--- config.mk ---
export PLATFORM = asap7
export DESIGN_NAME = prco_lsu
export DESIGN_NICKNAME = d
export VERILOG_FILES = /design/src/rtl/prco_lsu_pkg.sv /design/src/rtl/prco_lsu_timeout.sv /design/src/rtl/prco_lsu.sv
export SDC_FILE = /design/constraint.sdc
export NUM_CORES = 1
export LEC_CHECK = 0
export BUFFER_PORTS_ARGS = -buffer_cell BUFx2_ASAP7_75t_R
export CORE_MARGIN = 1
export CORE_UTILIZATION = 55
export CORNER = BC
export CTS_BUF_LIST = BUFx2_ASAP7_75t_R BUFx4_ASAP7_75t_R BUFx8_ASAP7_75t_R
export DETAILED_ROUTE_END_ITERATION = 10
export PLACE_DENSITY_LB_ADDON = 0.1
export SLEW_MARGIN = 20
export SYNTH_ARGS = -nofsm -noshare
export SYNTH_HDL_FRONTEND = slang
export SYNTH_SLANG_ARGS = --single-unit
--- constraint.sdc ---
# times in ps, capacitances in fF
create_clock -name i_clk -period 360 [get_ports i_clk]
set_clock_uncertainty 5 [all_clocks]
set_input_delay 36 -clock i_clk [delete_from_list [all_inputs] [get_ports i_clk]]
set_output_delay 36 -clock i_clk [all_outputs]
set_load 0.5 [all_outputs]
--- src/rtl/prco_lsu_pkg.sv ---
// Shared definitions for the PRCO load/store/writeback stage: FSM encoding,
// PRCO opcodes, MMIO window base and the timeout default.
package prco_lsu_pkg;

  typedef enum logic [1:0] {
    ST_IDLE = 2'd0,
    ST_REQ  = 2'd1,
    ST_WB   = 2'd2
  } lsu_state_t;

  localparam logic [4:0] PRCO_OP_NOP = 5'd0;
  localparam logic [4:0] PRCO_OP_ADD = 5'd1;
  localparam logic [4:0] PRCO_OP_SUB = 5'd2;
  localparam logic [4:0] PRCO_OP_AND = 5'd3;
  localparam logic [4:0] PRCO_OP_OR  = 5'd4;
  localparam logic [4:0] PRCO_OP_XOR = 5'd5;
  localparam logic [4:0] PRCO_OP_CMP = 5'd8;
  localparam logic [4:0] PRCO_OP_JMP = 5'd10;
  localparam logic [4:0] PRCO_OP_LW  = 5'd16;
  localparam logic [4:0] PRCO_OP_SW  = 5'd17;

  localparam logic [15:0] LSU_MMIO_BASE       = 16'hFF00;
  localparam int          LSU_MEM_TIMEOUT_DEF = 255;

  // Ops whose ALU result is never written to the register file.
  function automatic logic wb_suppressed(input logic [4:0] op);
    return (op == PRCO_OP_CMP) || (op == PRCO_OP_JMP) ||
           (op == PRCO_OP_NOP) || (op == PRCO_OP_SW);
  endfunction

endpackage

--- src/rtl/prco_lsu_timeout.sv ---
// Saturating 8-bit RAM-wait counter; q_expire flags the cycle in which the
// LIMIT-th enabled cycle is being counted.
module prco_lsu_timeout #(
  parameter int LIMIT = 255
) (
  input  logic i_clk,
  input  logic i_rst_n,
  input  logic i_load,
  input  logic i_en,
  output logic q_expire
);

  logic [7:0] count_q;

  always_ff @(posedge i_clk or negedge i_rst_n) begin
    if (!i_rst_n) begin
      count_q <= 8'd0;
    end else if (i_load) begin
      count_q <= 8'd0;
    end else if (i_en && (count_q != 8'hFF)) begin
      count_q <= count_q + 8'd1;
    end
  end

  assign q_expire = i_en && (count_q >= 8'(LIMIT - 1));

endmodule

--- src/rtl/prco_lsu.sv ---
// PRCO memory/writeback stage: LW/SW over a req/ack RAM port, register
// writeback and PC redirect. `define PRCO_LSU_MMIO_EN adds a 16-entry bank at 0xFF00.
module prco_lsu
  import prco_lsu_pkg::*;
#(
  parameter int DATA_W      = 16,
  parameter int REG_SEL_W   = 3,
  parameter int MEM_TIMEOUT = LSU_MEM_TIMEOUT_DEF
) (
  input  logic                 i_clk,
  input  logic                 i_rst_n,
  input  logic                 i_ce_ram,
  input  logic                 i_ce_reg,
  input  logic                 i_should_branch,
  input  logic [4:0]           i_op,
  input  logic [DATA_W-1:0]    i_alu_result,
  input  logic [DATA_W-1:0]    i_store_data,
  input  logic [REG_SEL_W-1:0] i_rd,
  output logic                 q_mem_req,
  output logic                 q_mem_we,
  output logic [DATA_W-1:0]    q_mem_addr,
  output logic [DATA_W-1:0]    q_mem_wdata,
  input  logic                 i_mem_ack,
  input  logic [DATA_W-1:0]    i_mem_rdata,
  output logic                 q_wb_en,
  output logic [REG_SEL_W-1:0] q_wb_reg,
  output logic [DATA_W-1:0]    q_wb_data,
  output logic                 q_branch,
  output logic [DATA_W-1:0]    q_branch_target,
  output logic                 q_busy,
  output logic                 q_fault,
  output logic [1:0]           q_dbg_state
);

  // RAM handshake: q_mem_req rises with the request and stays high, with
  // address/wdata/we frozen, until the cycle i_mem_ack is sampled (or timeout).

  lsu_state_t           state_q, state_d;
  logic                 tmo_expire;
  logic                 wb_set, br_set, fault_set;
  logic [REG_SEL_W-1:0] wb_reg_d;
  logic [DATA_W-1:0]    wb_data_d;
  logic [REG_SEL_W-1:0] rd_q;
  logic                 accept_ram;

  assign accept_ram = (state_q == ST_IDLE) && i_ce_ram;

`ifdef PRCO_LSU_MMIO_EN
  logic              mmio_hit;
  logic              mmio_we;
  logic [DATA_W-1:0] mmio_rdata;
  logic [DATA_W-1:0] mmio_bank [16];

  assign mmio_hit   = (i_alu_result >= DATA_W'(LSU_MMIO_BASE));
  assign mmio_rdata = mmio_bank[i_alu_result[3:0]];

  always_ff @(posedge i_clk or negedge i_rst_n) begin
    if (!i_rst_n) begin
      for (int i = 0; i < 16; i++) mmio_bank[i] <= '0;
    end else if (mmio_we) begin
      mmio_bank[i_alu_result[3:0]] <= i_store_data;
    end
  end
`endif

  prco_lsu_timeout #(.LIMIT(MEM_TIMEOUT)) u_timeout (
    .i_clk    (i_clk),
    .i_rst_n  (i_rst_n),
    .i_load   (accept_ram),
    .i_en     (state_q == ST_REQ),
    .q_expire (tmo_expire)
  );

  always_ff @(posedge i_clk or negedge i_rst_n) begin
    if (!i_rst_n) state_q <= ST_IDLE;
    else          state_q <= state_d;
  end

  always_comb begin
    state_d   = state_q;
    wb_set    = 1'b0;
    br_set    = 1'b0;
    fault_set = 1'b0;
    wb_reg_d  = i_rd;
    wb_data_d = i_alu_result;
`ifdef PRCO_LSU_MMIO_EN
    mmio_we   = 1'b0;
`endif
    unique case (state_q)
      ST_IDLE: begin
        if (i_ce_ram) begin
`ifdef PRCO_LSU_MMIO_EN
          if (mmio_hit) begin
            if (i_op == PRCO_OP_SW) begin
              mmio_we = 1'b1;
            end else begin
              state_d   = ST_WB;
              wb_set    = 1'b1;
              wb_data_d = mmio_rdata;
            end
          end else
`endif
          state_d = ST_REQ;
        end else begin
          wb_set = i_ce_reg && !wb_suppressed(i_op);
          br_set = i_should_branch;
        end
      end
      ST_REQ: begin
        wb_reg_d  = rd_q;
        wb_data_d = i_mem_rdata;
        // Ack wins over a timeout expiring on the same cycle.
        if (i_mem_ack) begin
          state_d = q_mem_we ? ST_IDLE : ST_WB;
          wb_set  = !q_mem_we;
        end else if (tmo_expire) begin
          state_d   = ST_IDLE;
          fault_set = 1'b1;
        end
      end
      ST_WB:   state_d = ST_IDLE;
      default: state_d = ST_IDLE;
    endcase
  end

  always_ff @(posedge i_clk or negedge i_rst_n) begin
    if (!i_rst_n) begin
      q_mem_we        <= 1'b0;
      q_mem_addr      <= '0;
      q_mem_wdata     <= '0;
      rd_q            <= '0;
      q_wb_en         <= 1'b0;
      q_wb_reg        <= '0;
      q_wb_data       <= '0;
      q_branch        <= 1'b0;
      q_branch_target <= '0;
      q_fault         <= 1'b0;
    end else begin
      if (accept_ram) begin
        q_mem_addr  <= i_alu_result;
        q_mem_wdata <= i_store_data;
        q_mem_we    <= (i_op == PRCO_OP_SW);
        rd_q        <= i_rd;
      end
      q_wb_en <= wb_set;
      if (wb_set) begin
        q_wb_reg  <= wb_reg_d;
        q_wb_data <= wb_data_d;
      end
      q_branch <= br_set;
      if (br_set) q_branch_target <= i_alu_result;
      q_fault <= fault_set;
    end
  end

  assign q_mem_req   = (state_q == ST_REQ);
  assign q_busy      = (state_q != ST_IDLE);
  assign q_dbg_state = state_q;

endmodule

# Word level (Yosys, flattened, before mapping)
# Cells that the tools add are included.
# word_totals
ff_bits	84
inputBits	62
# classes
n_lt_le_gt_ge	1
eq_ne	7
n_mux	17
n_reduce_logical	14
add_sub_neg	1
# ops
operator	count
16-bit 2-to-1 mux	1
8-bit 2-to-1 mux	2
5-bit by 4-bit == test with 1-bit output (second input constant)	2
8-bit by 1-bit adder with 8-bit output (second input constant)	1
8-bit >= comparator (second input constant)	1
2-bit 2-to-1 mux	4
8-bit inequality test (second input constant)	1
1-bit 2-to-1 mux	7
5-bit == test (second input constant)	1
5-bit zero test	1
1-bit logical AND	4
2-bit case mux with 2 select lines	1
2-bit nonzero test	2
1-bit logical OR	3
3-bit 2-to-1 mux	1
3-bit inequality test (second input constant)	1
2-bit by 1-bit == test with 1-bit output (second input constant)	1
1-bit zero test	2
2-bit zero test	1
2-bit inequality test (second input constant)	1
1-bit case mux with 2 select lines	1
2-bit AND reduction	1

# Depth between registers and ports, before layout
# depth
word_depth	8
depth_mapped	6

# Hierarchy
# Synthesis repeated with hierarchy kept, for this count alone.
# hier_totals
hier_cells	504
hier_area_um2	70.684
# by_module_without_submodules
module	area_per_inst_um2	cells_each	n_inst
prco_lsu	64.283	460	1
prco_lsu_timeout	6.401	44	1

# Worst setup path before layout
# OpenSTA, ideal clock, no wires.
# synth_timing
kind	flip-flop to flip-flop
start	reg state_q[0] (netlist: q_dbg_state[0])
end	reg q_wb_data[10]
t_required_ps	340.2
setup_ps	14.8
n_path_buf	2
arrival_ps	164.1
path_slack_ps	176.2
stages_incl_launch_ff	7
path_cell_list	DFFASRHQNx1 > INVx3 > AND3x1 > BUFx6f > BUFx12f > OA31x2 > AND3x2
# synth_between
elab_chain_cells	2
elab_cells_between_ends	4
# synth_lines
item	line	source
start, declared	prco_lsu.sv:38	lsu_state_t state_q, state_d;
start signal, assigned	prco_lsu.sv:76	else state_q <= state_d;
2-bit by 1-bit == test with 1-bit output or 2-bit zero test (tied branches)	prco_lsu.sv:89	unique case (state_q)
1-bit case mux with 2 select lines or 16-bit 2-to-1 mux (tied branches)	prco_lsu.sv:89	
end signal, assigned	prco_lsu.sv:148	q_wb_data <= wb_data_d;
end, declared	prco_lsu.sv:27	output logic [DATA_W-1:0] q_wb_data,
# Parallel ways exist; a longest one is shown, timed or not.
# A chain may end at the register's enable or synchronous reset.

# Worst setup path in the final report
# layout_timing
start	reg state_q[0] (netlist: q_dbg_state[0])
end	out q_mem_req
# layout_between
elab_chain_cells	1
# layout_lines
item	line	source
2-bit by 1-bit == test with 1-bit output	prco_lsu.sv:156	assign q_mem_req = (state_q == ST_REQ);
end, declared	prco_lsu.sv:19	output logic q_mem_req,
# Every way passes these cells.

==> metrics.yaml <==
worst_setup_path:
  critPathMaxFanout: 22
  critPathCaptureType: "primary output"
  critPathKind: "register to primary output"
  cp.arrival_ps: 256
  crit_slowest_cell: "DFFASRHQNx1"
  cpPeakStageDelay_ps: 80
  path_cells: "INVx3, NAND2x2, INVx2, BUFx2"
  start_kind: "register"
  critPathRequiredTime_ps: 319
cts:
  cts_root_buffer: "BUFx4"
  path_clk_slew_ps: 20
  cts_max_level: 3
  clk_latency_ps: 49
  clock_sinks: 84
  cts_made_buffers: 9
  cts_max_path_buffers: 2
  hold_buffers: 19
  cts_setup_buffers: 0
  cts_tree: "done"
  cts-resized-gates: 0
timing:
  maxSlewHeadroom: 0.496
  rsz0062_at_grt: "false"
  setup_viol: 0
  fin_crit_sh: 0.825
  worst_pin_slew_ps: 161
  hold_viol: 0
  final.setup.tns_ps: 0
  layout_min_cycle_time_ps: 297
  slew_violations: 0
  max_freq_mhz: 3370
hold_path:
  hold_class: "input pin to async pin"
floorplan:
  core-area_sq_um: 124
  die-area_sq_um: 177
  io_pins: 137
  start_util: 0.566
  die_w_um: 13.3
  std_cell_rows: 41
  die_height_um: 13.3
route:
  via_per_inst: 7.23
  first_pass_iters: 4
  ant_nets: 0
  wire_per_inst_um: 2.15
  drtIter0Drc: 170
  drc: 0
  totalWireLength_um: 1710
  vias: 5756
final_layout:
  num_antenna_cells: 0
  area_growth_pct: 22.0
  drive_above_1_share: 0.375
  most-common-layout-cells: "BUFx2, DFFASRHQNx1, TIEHIx1"
  nets: 771
  layout_commonest_cell: "BUFx2"
  post-route-util: 0.690
power_and_ir_drop:
  seq_power_share: 0.397
  p_switching_w: 0.000568
  worst_ir_drop_vdd_v: 0.0114
  internal_power_w: 0.00101
  netSwitchingFraction: 0.359
  cellLeakagePower_nw: 39.3
  combPwrFrac: 0.476
  powerDensity_nw_per_um2: 18400
  pwr-share-clk: 0.128
placement:
  portBuffers: 136
  place_congestion: 0.554
  dpl.hpwl_um: 1200
global_routing:
  grt_pass1_vias: 5343
  grt_use_total: 0.119
  gr-total-overflow: 0
  grt_max_degree: 48
  grt_pass1_wl_um: 2720
logic_synthesis:
  avgSynthCellArea_sq_um: 0.141
  yosysWarnings: 1
  synth_seq_area_share: 0.453
  ys_seq_elements: 84
  synth_cells: 498
  ys_types: 32
  synthesis.area_sq_um: 70.3
run:
  drv_cap: 0
status:
  status: "finished, final reports clean"
power by group through the flow:
stage          Combinational [W]  Clock [W]  Sequential, W
5_1_grt                 0.000789   0.000215       0.000635
4_1_cts                 0.000753   0.000204       0.000626
3_3_place_gp            0.000738          0       0.000634
6_report                0.000752   0.000202       0.000627
3_5_place_dp            0.000744          0       0.000636
2_1_floorplan           0.000544          0       0.000621
kinds of logic after synthesis:
group | synth area share
buffers and inverters | 0.108
AND/OR/NAND/NOR | 0.222
other | 0.000622
flip-flops | 0.453
AO/OA/AOI/OAI | 0.217
Yosys cell counts:
master       count  area (sq um)
DFFASRHQNx1     84          31.8
INVx1           81          3.54
AO21x1          56          4.90
AND2x2          33          2.89
AND3x1          28          2.45
NOR2x1          23          2.01
BUFx2           22          1.60
OA21x2          20          2.04
OR4x1           20          2.04
OA31x2          19          4.16
OR5x1           17          1.98
AO221x1         16          2.33
BUFx3           16          1.40
OR3x1           10         0.875
AND3x2           9         0.919
OAI21x1          6         0.700
NOR3x1           5         0.802
AND5x1           4         0.467
AO32x1           4         0.467
BUFx6f           4         0.583
AND4x1           3         0.306
OR2x2            3         0.262
AOI21x1          2         0.233
INVx2            2         0.117
NAND2x1          2         0.175
NAND2x2          2         0.292
OA211x2          2         0.233
AND2x4           1         0.146
AOI211x1         1         0.175
BUFx12f          1         0.262
INVx3            1        0.0729
TIEHIx1          1        0.0437
critical path, delay by kind of cell, from the launching register on:
| family | cells | cell delay [ps] |
|---|---|---|
| buffers and inverters | 3 | 91 |
| DFF | 1 | 80 |
| and+or+nand+nor | 1 | 29 |
metrics by stage:
stage | total power, W | setup WS, ps | std cells | hold slack [ps] | cell area [sq um]
finish | 0.00158 | 63.1 | 796 | 0.633 | 85.8
global route | 0.00164 | 53.4 | 796 | 0.488 | 85.8
CTS | 0.00158 | 67.1 | 796 | 1.52 | 85.8
detailed placement | 0.00138 | 90.1 | 761 | 38.8 | 83.0
global placement | 0.00137 | 96.7 | 761 | 38.4 | 83.0
floorplan | 0.00116 | 176 | 581 | 14.1 | 73.9
routing by layer:
metal	up-vias	global-route usage	wire length (um)
M3	528	0.237	829
M2	3061	0.270	577
M1	2056	-	-
M7	-	0	0
M4	111	0.0282	200
M5	0	0.0508	101
M6	0	0	0
area by class of cell:
class	count	area (sq um)
repair buffers	160	11.9
flip-flops and latches	84	31.8
tie cells	84	3.67
fillers	699	38.5
clock buffers	10	0.991
well taps	82	2.39
clock inverters	6	0.481
inverters	84	3.73
multi-input cells	286	30.9
worst paths after layout:
check | startpoint | end | slack [ps] | cells past startpoint
max | q_dbg_state[0] | q_mem_req | 63 | 4
min | i_rst_n | q_wb_en | 0.6 | 1
max reg2reg | q_dbg_state[0] | q_wb_data[0] | 81 | 4
min reg2reg | u_timeout.count_q[7] | u_timeout.count_q[7] | 39 | 1
max in group asynchronous | i_rst_n | q_mem_wdata[13] | 272 | 2
min in group i_clk | i_mem_ack | q_fault | 4 | 3
No activity file was read; power rests on OpenSTA's default activity.
